<file path="config.mk">
export PLATFORM = ihp-sg13g2
export DESIGN_NAME = vga_scanout
export DESIGN_NICKNAME = d
export VERILOG_FILES = /design/src/rtl/vga_scanout.sv
export SDC_FILE = /design/constraint.sdc
export NUM_CORES = 1
export LEC_CHECK = 0
export ABC_AREA = 1
export BUFFER_PORTS_ARGS = -buffer_cell sg13g2_buf_4
export CAP_MARGIN = 10
export CORE_MARGIN = 35
export CORE_UTILIZATION = 35
export CTS_BUF_LIST = sg13g2_buf_2 sg13g2_buf_4 sg13g2_buf_8
export CTS_CLUSTER_DIAMETER = 100
export DETAILED_ROUTE_END_ITERATION = 8
export GPL_TIMING_DRIVEN = 0
export PLACE_DENSITY_LB_ADDON = 0.3
export SLEW_MARGIN = 20
export SYNTH_ARGS = -nofsm -noshare
export SYNTH_HDL_FRONTEND = slang
export SYNTH_SLANG_ARGS = --single-unit
</file>
<file path="constraint.sdc">
create_clock -name clk_25mhz -period 7.6 [get_ports clk_25mhz]
set_clock_uncertainty 0.15 [all_clocks]
set_input_delay 1.52 -clock clk_25mhz [delete_from_list [all_inputs] [get_ports clk_25mhz]]
set_output_delay 1.52 -clock clk_25mhz [all_outputs]
set_load 0.005 [all_outputs]
</file>
<file path="src/rtl/vga_scanout.sv">
// -----------------------------------------------------------------------------
// vga_scanout
//   640x480@60 VGA raster generator (800x525 total, 25 MHz pixel clock) that
//   scans a 240x160 BGR555 frame buffer out of vram, scaled 2x into a 480x320
//   window whose top-left corner sits at (H_OFS, V_OFS).
//
//   The vram address is produced one raster position ahead, so vgac_addr
//   holds the address for the position the counters hold in the same cycle.
//   Sync, blanking and window flags travel through an RD_LAT-deep shift
//   pipeline so that everything belonging to raster position (h,v) reaches
//   the pins together, RD_LAT+1 cycles after the counters hold (h,v).
//
// Parameters
//   H_OFS   first active column of the window
//   V_OFS   first active line of the window
//   RD_LAT  vram read latency in cycles (1..3)
//
// Ports
//   clk_25mhz  pixel clock, the only clock
//   rst_n      asynchronous active-low reset
//   vgac_addr  vram halfword read address (holds outside the window)
//   vgac_data  vram read data, BGR555, valid RD_LAT cycles after vgac_addr
//   vga_r/g/b  4-bit colour, zero outside the visible area
//   vga_hs/vs  active-low syncs
//   vblank     high while the raster is outside display lines 0..479
//
// Configuration macro
//   VGA_SCANOUT_BORDER_EN  when defined, visible pixels outside the window
//                          show 4'h2 on every channel instead of black.
// -----------------------------------------------------------------------------
module vga_scanout #(
    parameter int H_OFS  = 80,
    parameter int V_OFS  = 80,
    parameter int RD_LAT = 1
) (
    input  logic        clk_25mhz,
    input  logic        rst_n,
    output logic [15:0] vgac_addr,
    input  logic [15:0] vgac_data,
    output logic [3:0]  vga_r,
    output logic [3:0]  vga_g,
    output logic [3:0]  vga_b,
    output logic        vga_hs,
    output logic        vga_vs,
    output logic        vblank
);

    localparam logic [9:0]  H_LAST     = 10'd799;
    localparam logic [9:0]  V_LAST     = 10'd524;
    localparam logic [9:0]  H_VIS_LAST = 10'd639;
    localparam logic [9:0]  V_VIS_LAST = 10'd479;
    localparam logic [9:0]  H_SYNC_LO  = 10'd656;
    localparam logic [9:0]  H_SYNC_HI  = 10'd751;
    localparam logic [9:0]  V_SYNC_LO  = 10'd490;
    localparam logic [9:0]  V_SYNC_HI  = 10'd491;
    localparam logic [9:0]  WIN_H_LO   = 10'(H_OFS);
    localparam logic [9:0]  WIN_H_HI   = 10'(H_OFS + 479);
    localparam logic [9:0]  WIN_V_LO   = 10'(V_OFS);
    localparam logic [9:0]  WIN_V_HI   = 10'(V_OFS + 319);
    localparam logic [15:0] ROW_STEP   = 16'd240;

`ifdef VGA_SCANOUT_BORDER_EN
    localparam logic [3:0]  BORDER     = 4'h2;
`else
    localparam logic [3:0]  BORDER     = 4'h0;
`endif

    // Flag vector layout inside the delay pipeline
    localparam int          P_HS       = 4;
    localparam int          P_VS       = 3;
    localparam int          P_VB       = 2;
    localparam int          P_VIS      = 1;
    localparam int          P_WIN      = 0;
    // Blank/inactive pipeline content: syncs deasserted, nothing visible
    localparam logic [4:0]  PIPE_IDLE  = 5'b11000;

    logic [9:0]  hcnt_r;
    logic [9:0]  vcnt_r;
    logic [9:0]  h_nxt_s;
    logic [9:0]  v_nxt_s;
    logic        line_end_s;
    logic        h_nxt_win_s;
    logic        v_nxt_win_s;
    logic [7:0]  col_r;
    logic [7:0]  col_nxt_s;
    logic [15:0] row_base_r;
    logic [15:0] row_nxt_s;
    logic [15:0] addr_nxt_s;
    logic [4:0]  flags_s;
    logic [4:0]  pipe_r [RD_LAT];
    logic [4:0]  pipe_out_s;
    logic [3:0]  r_nxt_s;
    logic [3:0]  g_nxt_s;
    logic [3:0]  b_nxt_s;
    logic        unused_data_s;

    // Colour bits 0, 5, 10 and 15 of BGR555 are not used by the 4-bit DAC
    assign unused_data_s = ^{vgac_data[15], vgac_data[10], vgac_data[5], vgac_data[0]};

    // Next raster position: hcnt wraps at 799, vcnt steps on each h wrap
    always_comb begin
        h_nxt_s    = hcnt_r + 10'd1;
        v_nxt_s    = vcnt_r;
        line_end_s = 1'b0;
        if (hcnt_r == H_LAST) begin
            h_nxt_s    = 10'd0;
            line_end_s = 1'b1;
            if (vcnt_r == V_LAST) begin
                v_nxt_s = 10'd0;
            end else begin
                v_nxt_s = vcnt_r + 10'd1;
            end
        end else begin
            line_end_s = 1'b0;
        end
    end

    // Address for the next position: column counter steps every second
    // pixel, row base steps by 240 every second window line
    always_comb begin
        h_nxt_win_s = (h_nxt_s >= WIN_H_LO) && (h_nxt_s <= WIN_H_HI);
        v_nxt_win_s = (v_nxt_s >= WIN_V_LO) && (v_nxt_s <= WIN_V_HI);

        if (h_nxt_s == WIN_H_LO) begin
            col_nxt_s = 8'd0;
        end else if (h_nxt_win_s && (h_nxt_s[0] == WIN_H_LO[0])) begin
            col_nxt_s = col_r + 8'd1;
        end else begin
            col_nxt_s = col_r;
        end

        if (line_end_s && ((v_nxt_s == 10'd0) || (v_nxt_s == WIN_V_LO))) begin
            row_nxt_s = 16'd0;
        end else if (line_end_s && v_nxt_win_s && (v_nxt_s[0] == WIN_V_LO[0])) begin
            row_nxt_s = row_base_r + ROW_STEP;
        end else begin
            row_nxt_s = row_base_r;
        end

        if (h_nxt_win_s && v_nxt_win_s) begin
            addr_nxt_s = row_nxt_s + {8'd0, col_nxt_s};
        end else begin
            addr_nxt_s = vgac_addr;
        end
    end

    // Raster counters and address generator state
    always_ff @(posedge clk_25mhz or negedge rst_n) begin
        if (!rst_n) begin
            hcnt_r     <= 10'd0;
            vcnt_r     <= 10'd0;
            col_r      <= 8'd0;
            row_base_r <= 16'd0;
            vgac_addr  <= 16'd0;
        end else begin
            hcnt_r     <= h_nxt_s;
            vcnt_r     <= v_nxt_s;
            col_r      <= col_nxt_s;
            row_base_r <= row_nxt_s;
            vgac_addr  <= addr_nxt_s;
        end
    end

    // Per-position flags derived from the current counters
    always_comb begin
        flags_s        = PIPE_IDLE;
        flags_s[P_HS]  = !((hcnt_r >= H_SYNC_LO) && (hcnt_r <= H_SYNC_HI));
        flags_s[P_VS]  = !((vcnt_r >= V_SYNC_LO) && (vcnt_r <= V_SYNC_HI));
        flags_s[P_VB]  = (vcnt_r > V_VIS_LAST);
        flags_s[P_VIS] = (hcnt_r <= H_VIS_LAST) && (vcnt_r <= V_VIS_LAST);
        flags_s[P_WIN] = (hcnt_r >= WIN_H_LO) && (hcnt_r <= WIN_H_HI) &&
                         (vcnt_r >= WIN_V_LO) && (vcnt_r <= WIN_V_HI);
    end

    // Delay flags by RD_LAT so they line up with the returning vram data
    always_ff @(posedge clk_25mhz or negedge rst_n) begin
        if (!rst_n) begin
            for (int i = 0; i < RD_LAT; i++) begin
                pipe_r[i] <= PIPE_IDLE;
            end
        end else begin
            pipe_r[0] <= flags_s;
            for (int i = 1; i < RD_LAT; i++) begin
                pipe_r[i] <= pipe_r[i-1];
            end
        end
    end

    assign pipe_out_s = pipe_r[RD_LAT-1];

    // Colour select: vram data in the window, border elsewhere, black in blanking
    always_comb begin
        r_nxt_s = 4'h0;
        g_nxt_s = 4'h0;
        b_nxt_s = 4'h0;
        if (pipe_out_s[P_VIS]) begin
            if (pipe_out_s[P_WIN]) begin
                r_nxt_s = vgac_data[4:1];
                g_nxt_s = vgac_data[9:6];
                b_nxt_s = vgac_data[14:11];
            end else begin
                r_nxt_s = BORDER;
                g_nxt_s = BORDER;
                b_nxt_s = BORDER;
            end
        end else begin
            r_nxt_s = 4'h0;
            g_nxt_s = 4'h0;
            b_nxt_s = 4'h0;
        end
    end

    // Output registers
    always_ff @(posedge clk_25mhz or negedge rst_n) begin
        if (!rst_n) begin
            vga_r  <= 4'h0;
            vga_g  <= 4'h0;
            vga_b  <= 4'h0;
            vga_hs <= 1'b1;
            vga_vs <= 1'b1;
            vblank <= 1'b0;
        end else begin
            vga_r  <= r_nxt_s;
            vga_g  <= g_nxt_s;
            vga_b  <= b_nxt_s;
            vga_hs <= pipe_out_s[P_HS];
            vga_vs <= pipe_out_s[P_VS];
            vblank <= pipe_out_s[P_VB];
        end
    end

endmodule

</file>
==> impl_summary.log, run 1 <==
[metrics] largest fanout on the critical path: 8
[metrics] final clock period utilization by the worst path: 0.459
[metrics] yosys warns: 1
[metrics] Metal3 wire len: 5960 um
[metrics] die span in y: 213 um
[metrics] fillcell total: 1234
[metrics] cell seen most often among critical-path stages: sg13g2_nand3_1
[metrics] die boundary width: 213 um
[metrics] Post-CTS Setup Inserts: 0
[metrics] setup repair after global routing missed its margin: false
[metrics] peak clock frequency supported by timing: 287 MHz
[metrics] Placement Cell Area: 0.00792 mm^2
[metrics] Post-DP HPWL: 10200 um
[metrics] hold_buf cts: 0
[metrics] Clock H-tree levels: 4
[metrics] vias per cell: 5.69
[metrics] final-report setup violation count: 0
[metrics] number of max-fanout violations in the final report: 1
[metrics] global route total overflow: 0
[metrics] antenna viol nets, final: 0
[metrics] via count: 3131
[metrics] number of clock buffers inserted by TritonCTS: 17
[metrics] Peak supply drop: 1.02 mV
[metrics] failing checks: max-fanout violations
[metrics] slew of the pin with the lowest slew margin: 275 ps
[metrics] number of global-route vias before repair: 3331
[metrics] initial detailed-routing violation count: 144
[metrics] initial core utilization: 0.358
[metrics] Yosys reg bits: 80
[metrics] maximum number of pins on one net before global-route repair: 17
[metrics] portion of the post-synthesis area used by sequential elements: 0.549
[metrics] wire length of the first global-routing pass: 20400 um
[metrics] area of all placed cells without fillers: 0.00832 mm^2
[metrics] worst skew pair latency: 230 ps
[metrics] Placed Cells incl. Taps: 533
[metrics] total DRC errors in the routed layout: 0
[metrics] total Metal4 wirelength after detailed routing: 105 um
[metrics] router iterations before antenna repair: 4
[metrics] Critical Path Source Type: flop
[metrics] Data required, critical path: 7560 ps
[metrics] buffer type at the clock tree root: sg13g2_buf_8
[metrics] CTS-repair resized insts: 0
[metrics] number of placement rows: 37
[metrics] worst-path cell with the longest stage delay: sg13g2_nor3_2
[metrics] Slew headroom: 0.891
[metrics] P per Cell Area: 102 mW/mm^2
[metrics] Core Footprint: 0.0199 mm^2
[metrics] end-of-flow core utilization: 0.417
[metrics] Setup crit end kind: flop
[metrics] clock sink count: 80
[metrics] post-synthesis to final-layout area growth: 16.5%
[metrics] net total in the final layout: 570
[metrics] share of cells above drive strength 1: 0.156
[metrics] Mapped Cells: 470
[metrics] overall die area: 0.0453 mm^2
[metrics] Min Clock Period, post-route: 3490 ps
[metrics] number of slew-limit violations in the final report: 0
[metrics] Max stage delay on crit path: 270 ps
[metrics] critical setup path kind: reg -> reg
[metrics] Post-Syn Area per Cell: 15.2 um^2
[metrics] endpoints failing hold: 0
[metrics] status: finished with violations
[metrics] post-route setup TNS: 0 ps
[metrics] Tapcells: 0
[metrics] cell class contributing the biggest share of worst-path delay: simple AND/OR/NAND/NOR gates
[metrics] routed wirelength normalized by instance count: 23.2 um
[metrics] max capacitance violation total: 0
[metrics] Port Buffers: 44
[metrics] total routed wire length on the Metal2 layer: 6720 um
[metrics] number of diodes: 0
[metrics] net count after synthesis: 488
[metrics] total global routing track utilization: 0.0390
[metrics] post-synthesis instance area: 0.00714 mm^2
[metrics] clock transition at the registers of the reported paths: 30 ps
[metrics] final routed wirelength across all metal layers: 12800 um
[metrics] Lkg Pwr: 0.768 uW
[metrics] initial antenna violation count: 0
[metrics] Max clock buf depth: 2
[metrics] Layout Cells excl Fill: 550
[metrics] Critical path buffers and inverters: 2
[metrics] CTS tree: built
[metrics] data arrival at the endpoint of the critical path: 3450 ps
[metrics] class of the tightest hold or removal check: reg -> reg
[metrics] post-synthesis cell type count: 27
[metrics] number of top-level pins: 49
[metrics] placer's final routability congestion estimate: 0.515
==> sequential cells by signal, indices dropped and copies added, names as in the netlist <==
| name | cells |
|---|---|
| vga_vs | 1 |
| vga_hs | 1 |
| vblank | 1 |
| vga_g | 4 |
| pipe_out_s | 5 |
| col_r | 8 |
| vga_b | 4 |
| vcnt_r | 10 |
| vga_r | 4 |
| hcnt_r | 10 |
| vgac_addr | 16 |
| row_base_r | 16 |
==> layer usage <==
metal | part of all wire | up-vias | global-route usage
Metal5 | 0 | - | 0
Metal4 | 0.0082 | 0 | 0
Metal3 | 0.47 | 38 | 0.0669
Metal2 | 0.53 | 1384 | 0.0914
Metal1 | - | 1709 | -
==> layout make-up <==
| class | instances | area [um^2] | share of cell area |
|---|---|---|---|
| multi-input cells | 314 | 2790 | 0.336 |
| flip-flops and latches | 80 | 3920 | 0.471 |
| clock buffers | 17 | 401 | 0.0482 |
| inverters | 72 | 399 | 0.0480 |
| plain buffers | 4 | 30.8 | 0.00371 |
| repair buffers | 63 | 777 | 0.0933 |
==> cells in the mapped netlist <==
cell type	number	area, um^2
sg13g2_a21oi_1	34	308
sg13g2_nand2_2	11	120
sg13g2_inv_4	1	10.9
sg13g2_nand3_1	31	281
sg13g2_a21o_1	2	25.4
sg13g2_dfrbpq_1	80	3920
sg13g2_nor2b_2	3	38.1
sg13g2_nor3_1	16	145
sg13g2_nand2_1	81	588
sg13g2_inv_2	1	7.26
sg13g2_nor2_2	2	21.8
sg13g2_o21ai_1	11	99.8
sg13g2_nor4_1	4	43.5
sg13g2_and2_1	3	27.2
sg13g2_buf_1	3	21.8
sg13g2_or2_1	3	27.2
sg13g2_xnor2_1	15	218
sg13g2_nand2b_1	8	72.6
sg13g2_nand2b_2	1	14.5
sg13g2_a21oi_2	1	14.5
sg13g2_inv_1	70	381
sg13g2_xor2_1	4	58.1
sg13g2_buf_2	1	9.07
sg13g2_nor2b_1	18	163
sg13g2_nor3_2	4	65.3
sg13g2_nand4_1	3	32.7
sg13g2_nor2_1	59	428
==> cells by family after synthesis <==
logic type,synth area share
AND/OR/NAND/NOR,0.290
flip-flops,0.549
buffers and inverters,0.0602
AO/OA/AOI/OAI,0.0628
XOR/XNOR,0.0386
==> report_power, final <==
| part | switching (uW) | total [uW] | internal (uW) |
|---|---|---|---|
| clock network | 105 | 268 | 162 |
| logic | 6.39 | 11.9 | 5.42 |
| registers | 0 | 567 | 567 |
| total | 111 | 846 | 735 |
==> metrics by stage <==
step	setup slack [ps]	hold slack (ps)	power, uW
6_report	4110	42.5	846
2_1_floorplan	4930	33.6	574
3_3_place_gp	4310	36.1	582
5_1_grt	3620	47.0	869
3_5_place_dp	4080	38.3	584
4_1_cts	4060	44.0	855
==> placed cells by master, fill, tap and decap left out, types with 8 or more instances in the layout <==
cell type / instances
sg13g2_o21ai_1: 11
sg13g2_nor2_1: 59
sg13g2_nand2_2: 11
sg13g2_a21oi_1: 34
sg13g2_xnor2_1: 15
sg13g2_nor3_1: 16
sg13g2_dfrbpq_1: 80
sg13g2_inv_1: 70
sg13g2_nand3_1: 31
sg13g2_buf_4: 44
sg13g2_nand2b_1: 8
sg13g2_nand2_1: 81
sg13g2_nor2b_1: 18
sg13g2_buf_1: 22
sg13g2_buf_8: 17
==> path summary, 6_finish.rpt <==
check,start,endpoint,slack [ps],cells after the start
worst max-delay path,hcnt_r[0],vgac_addr[15],4110,27
worst min register to register,pipe_out_s[4],vga_hs,40,0
min in group asynchronous,rst_n,vgac_addr[9],1450,2
max in group asynchronous,rst_n,row_base_r[6],5310,4
worst min-delay path,pipe_out_s[4],vga_hs,40,0
worst max register to register,hcnt_r[0],vgac_addr[15],4110,27
Note: power is estimated with default switching activity, not from simulation.
==> inputs of run 2 (changes only) <==
ABC_AREA = 0   (was 1)
clock period = 3.3 ns   (was 7.6 ns; I/O delays follow)
==> impl_summary.log, run 2 <==
[metrics] status: finished with violations
[metrics] failing checks: max-fanout violations
[metrics] Clock H-tree levels: 4 (unchanged)
[metrics] initial core utilization: 0.366 (+0.00739)
[metrics] topmost layer with routed signal wires: Metal4
[metrics] number of placement rows: 39 (+5.4%)
[metrics] via count: 3703 (+18%)
[metrics] commonest non-fill, non-tap cell in the layout: sg13g2_dfrbpq_1
[metrics] placer's final routability congestion estimate: 0.519 (+0.72%)
[metrics] Setup crit end kind: flop
[metrics] Critical Path Source Type: flop
[metrics] share of cells above drive strength 1: 0.193 (+0.0369)
[metrics] portion of the post-synthesis area used by sequential elements: 0.475 (-0.0738)
[metrics] Port Buffers: 44 (unchanged)
[metrics] Layout Cells excl Fill: 590 (+7.3%)
[metrics] global route total overflow: 0 (unchanged)
[metrics] combined area of the multi-input logic cells: 0.00380 mm^2 (+36%)
[metrics] Tapcells: 0 (unchanged)
[metrics] class of the tightest hold or removal check: reg -> reg
[metrics] die span in y: 224 um (+5.0%)
[metrics] total routed wire length on the Metal2 layer: 7780 um (+16%)
[metrics] post-synthesis to final-layout area growth: 15.4%
[metrics] post-route setup TNS: 0 ps (unchanged)
[metrics] leading cell type by number of instances after synthesis: sg13g2_dfrbpq_1
[metrics] leading area contributor after synthesis: sg13g2_dfrbpq_1
[metrics] maximum number of pins on one net before global-route repair: 17 (unchanged)
[metrics] setup repair after global routing missed its margin: false
[metrics] number of cells on the worst reg-to-reg path: 17 (-37%)
[metrics] router iterations before antenna repair: 4 (unchanged)
[metrics] CTS tree: built
[metrics] Post-DP HPWL: 12200 um (+20%)
[metrics] Core Footprint: 0.0226 mm^2 (+13%)
[metrics] fraction of post-synthesis cell area in the top cell type by area: 0.475 (-0.0738)
[metrics] final routed wirelength across all metal layers: 15500 um (+22%)
[metrics] number of clock buffers inserted by TritonCTS: 17 (unchanged)
[metrics] total Metal4 wirelength after detailed routing: 313 um (+200%)
[metrics] routed wirelength normalized by instance count: 26.3 um (+13%)
[metrics] slew of the pin with the lowest slew margin: 351 ps (+76.2 ps)
[metrics] initial detailed-routing violation count: 147 (+2.1%)
[metrics] critical register-to-register path endpoint: vgac_addr[11]
[metrics] wire length of the first global-routing pass: 24700 um (+21%)
[metrics] net total in the final layout: 610 (+7.0%)
[metrics] Min Clock Period, post-route: 3000 ps (-490 ps)
[metrics] clock transition at the registers of the reported paths: 30 ps (about the same)
[metrics] Placed Cells incl. Taps: 569 (+6.8%)
[metrics] number of top-level pins: 49 (unchanged)
[metrics] Metal3 wire len: 7450 um (+25%)
[metrics] Max clock buf depth: 2 (unchanged)
[metrics] initial antenna violation count: 0 (unchanged)
[metrics] launch instance of the worst register-to-register path: hcnt_r[0]
[metrics] Lkg Pwr: 0.864 uW (+12%)
[metrics] vias per cell: 6.28 (+10%)
[metrics] Cell Chain, Critical Path: buf_16, buf_1, nand3_1, nor2_2, buf_1, a221oi_1, and3_1, nor2_2, a221oi_1, o21ai_1, o21ai_1, and3_1, o21ai_1, buf_4, a21oi_2, mux2_1, a21oi_2
[metrics] largest fanout on the critical path: 8 (unchanged)
[metrics] Post-Syn Area per Cell: 16.6 um^2 (+9.3%)
[metrics] endpoints failing hold: 0 (unchanged)
[metrics] peak clock frequency supported by timing: 333 MHz (+16%)
[metrics] total DRC errors in the routed layout: 0 (unchanged)
[metrics] post-synthesis instance area: 0.00825 mm^2 (+16%)
[metrics] overall die area: 0.0500 mm^2 (+10%)
[metrics] worst skew pair latency: 240 ps (about the same)
[metrics] WHS Path Cells: 0 (unchanged)
[metrics] Top Registers: row_base_r x16, vgac_addr x16
[metrics] worst hold start: pipe_out_s[4]
[metrics] most numerous cell types in the synthesized netlist: 80 x sg13g2_dfrbpq_1, 55 x sg13g2_nor2_1, 40 x sg13g2_xnor2_1
[metrics] max capacitance violation total: 0 (unchanged)
[metrics] clock sink count: 80 (unchanged)
[metrics] net count after synthesis: 515 (+5.5%)
[metrics] yosys warns: 1 (unchanged)
[metrics] Mapped Cells: 497 (+5.7%)
[metrics] worst-path cell with the longest stage delay: sg13g2_a221oi_1
[metrics] top flip-flop cell by instance count after synthesis: sg13g2_dfrbpq_1
[metrics] total global routing track utilization: 0.0420 (+0.00303)
[metrics] Slew headroom: 0.860 (-0.0304)
[metrics] post-synthesis cell type count: 38 (+41%)
[metrics] worst-case register-to-register setup slack: 300 ps (-3810 ps)
[metrics] data arrival at the endpoint of the critical path: 2960 ps (-490 ps)
[metrics] number of max-fanout violations in the final report: 1 (unchanged)
[metrics] footprint of the flip-flops and latches: 0.00392 mm^2 (unchanged)
[metrics] synth top area cells: sg13g2_dfrbpq_1 47%, sg13g2_xnor2_1 7.0%, sg13g2_nor2_1 4.8%
[metrics] number of diodes: 0 (unchanged)
[metrics] Peak supply drop: 3.64 mV (+260%)
[metrics] P per Cell Area: 205 mW/mm^2 (+100%)
[metrics] buffer type at the clock tree root: sg13g2_buf_8
[metrics] cell seen most often among critical-path stages: sg13g2_o21ai_1
[metrics] critical setup path kind: reg -> reg
[metrics] number of slew-limit violations in the final report: 0 (unchanged)
[metrics] Yosys reg bits: 80 (unchanged)
[metrics] Data required, critical path: 3260 ps (-4300 ps)
[metrics] die boundary width: 224 um (+5.0%)
[metrics] number of global-route vias before repair: 3825 (+15%)
[metrics] antenna viol nets, final: 0 (unchanged)
[metrics] fillcell total: 1384 (+12%)
[metrics] final clock period utilization by the worst path: 0.909 (+0.450)
[metrics] Hold Path End: vga_hs
[metrics] Critical path buffers and inverters: 4 (+2)
[metrics] highest-count cells in the layout ignoring fill and taps: 80 x sg13g2_dfrbpq_1, 60 x sg13g2_buf_4, 55 x sg13g2_nor2_1, 43 x sg13g2_buf_1, 40 x sg13g2_xnor2_1
[metrics] post-route worst hold slack: 37.5 ps (-4.93 ps)
[metrics] cell class contributing the biggest share of worst-path delay: compound AO/OA/AOI/OAI gates
[metrics] Max stage delay on crit path: 350 ps (+80 ps)
[metrics] final-report setup violation count: 0 (unchanged)
[metrics] CTS-repair resized insts: 0 (unchanged)
-- run 2: repair_timing --
action | CTS | global route
hold buffers | 0 | 0
setup buffers | 0 | 4
setup endpoints to repair | 0 | 9
-- run 2: worst max-delay path by stage --
stage	start	end	slack (ps)	cells after the start
floorplan	hcnt_r[0]	vgac_addr[11]	890	17
global placement	hcnt_r[0]	vgac_addr[11]	430	16
detailed placement	hcnt_r[0]	vgac_addr[13]	210	18
CTS	hcnt_r[0]	vgac_addr[11]	170	18
global route	hcnt_r[9]	vgac_addr[13]	7	18
finish	hcnt_r[0]	vgac_addr[11]	300	17
-- run 2: kinds of logic after synthesis --
group | after synthesis | synth area share
mux | 2 | 0.00440
xor+xnor | 54 | 0.0950
buf+inv | 57 | 0.0644
compound gates | 76 | 0.0998
flops | 80 | 0.475
simple gates | 228 | 0.261
-- run 2: stage by stage --
stage	setup WS, ps	util	power (uW)	cell area, um^2
after floorplan	887	-	1320	8250
after global placement	430	0.394	1340	8890
after CTS	173	0.421	1980	9490
after global routing	7.06	0.422	2010	9520
after detailed placement	208	0.403	1340	9090
final	301	0.422	1960	9520
-- run 2: routing by layer --
| layer | GRT usage | up-vias |
|---|---|---|
| Metal3 | 0.0738 | 70 |
| Metal1 | - | 1945 |
| Metal2 | 0.0959 | 1688 |
| Metal4 | 0.000423 | 0 |
| Metal5 | 0 | - |
-- run 2: final cells by class --
class / instances / share of cell area
buffer: 32 / 0.0413
multi-input combinational: 360 / 0.399
inverter: 25 / 0.0145
sequential: 80 / 0.412
timing repair buffer: 76 / 0.0914
clock buffer: 17 / 0.0421
-- run 2: report_power, final --
part           internal (uW)  total (uW)  switching [uW]
clock                    374         628             253
combinational           9.44        24.2            14.7
sequential              1300        1300               0
total                   1690        1960             267
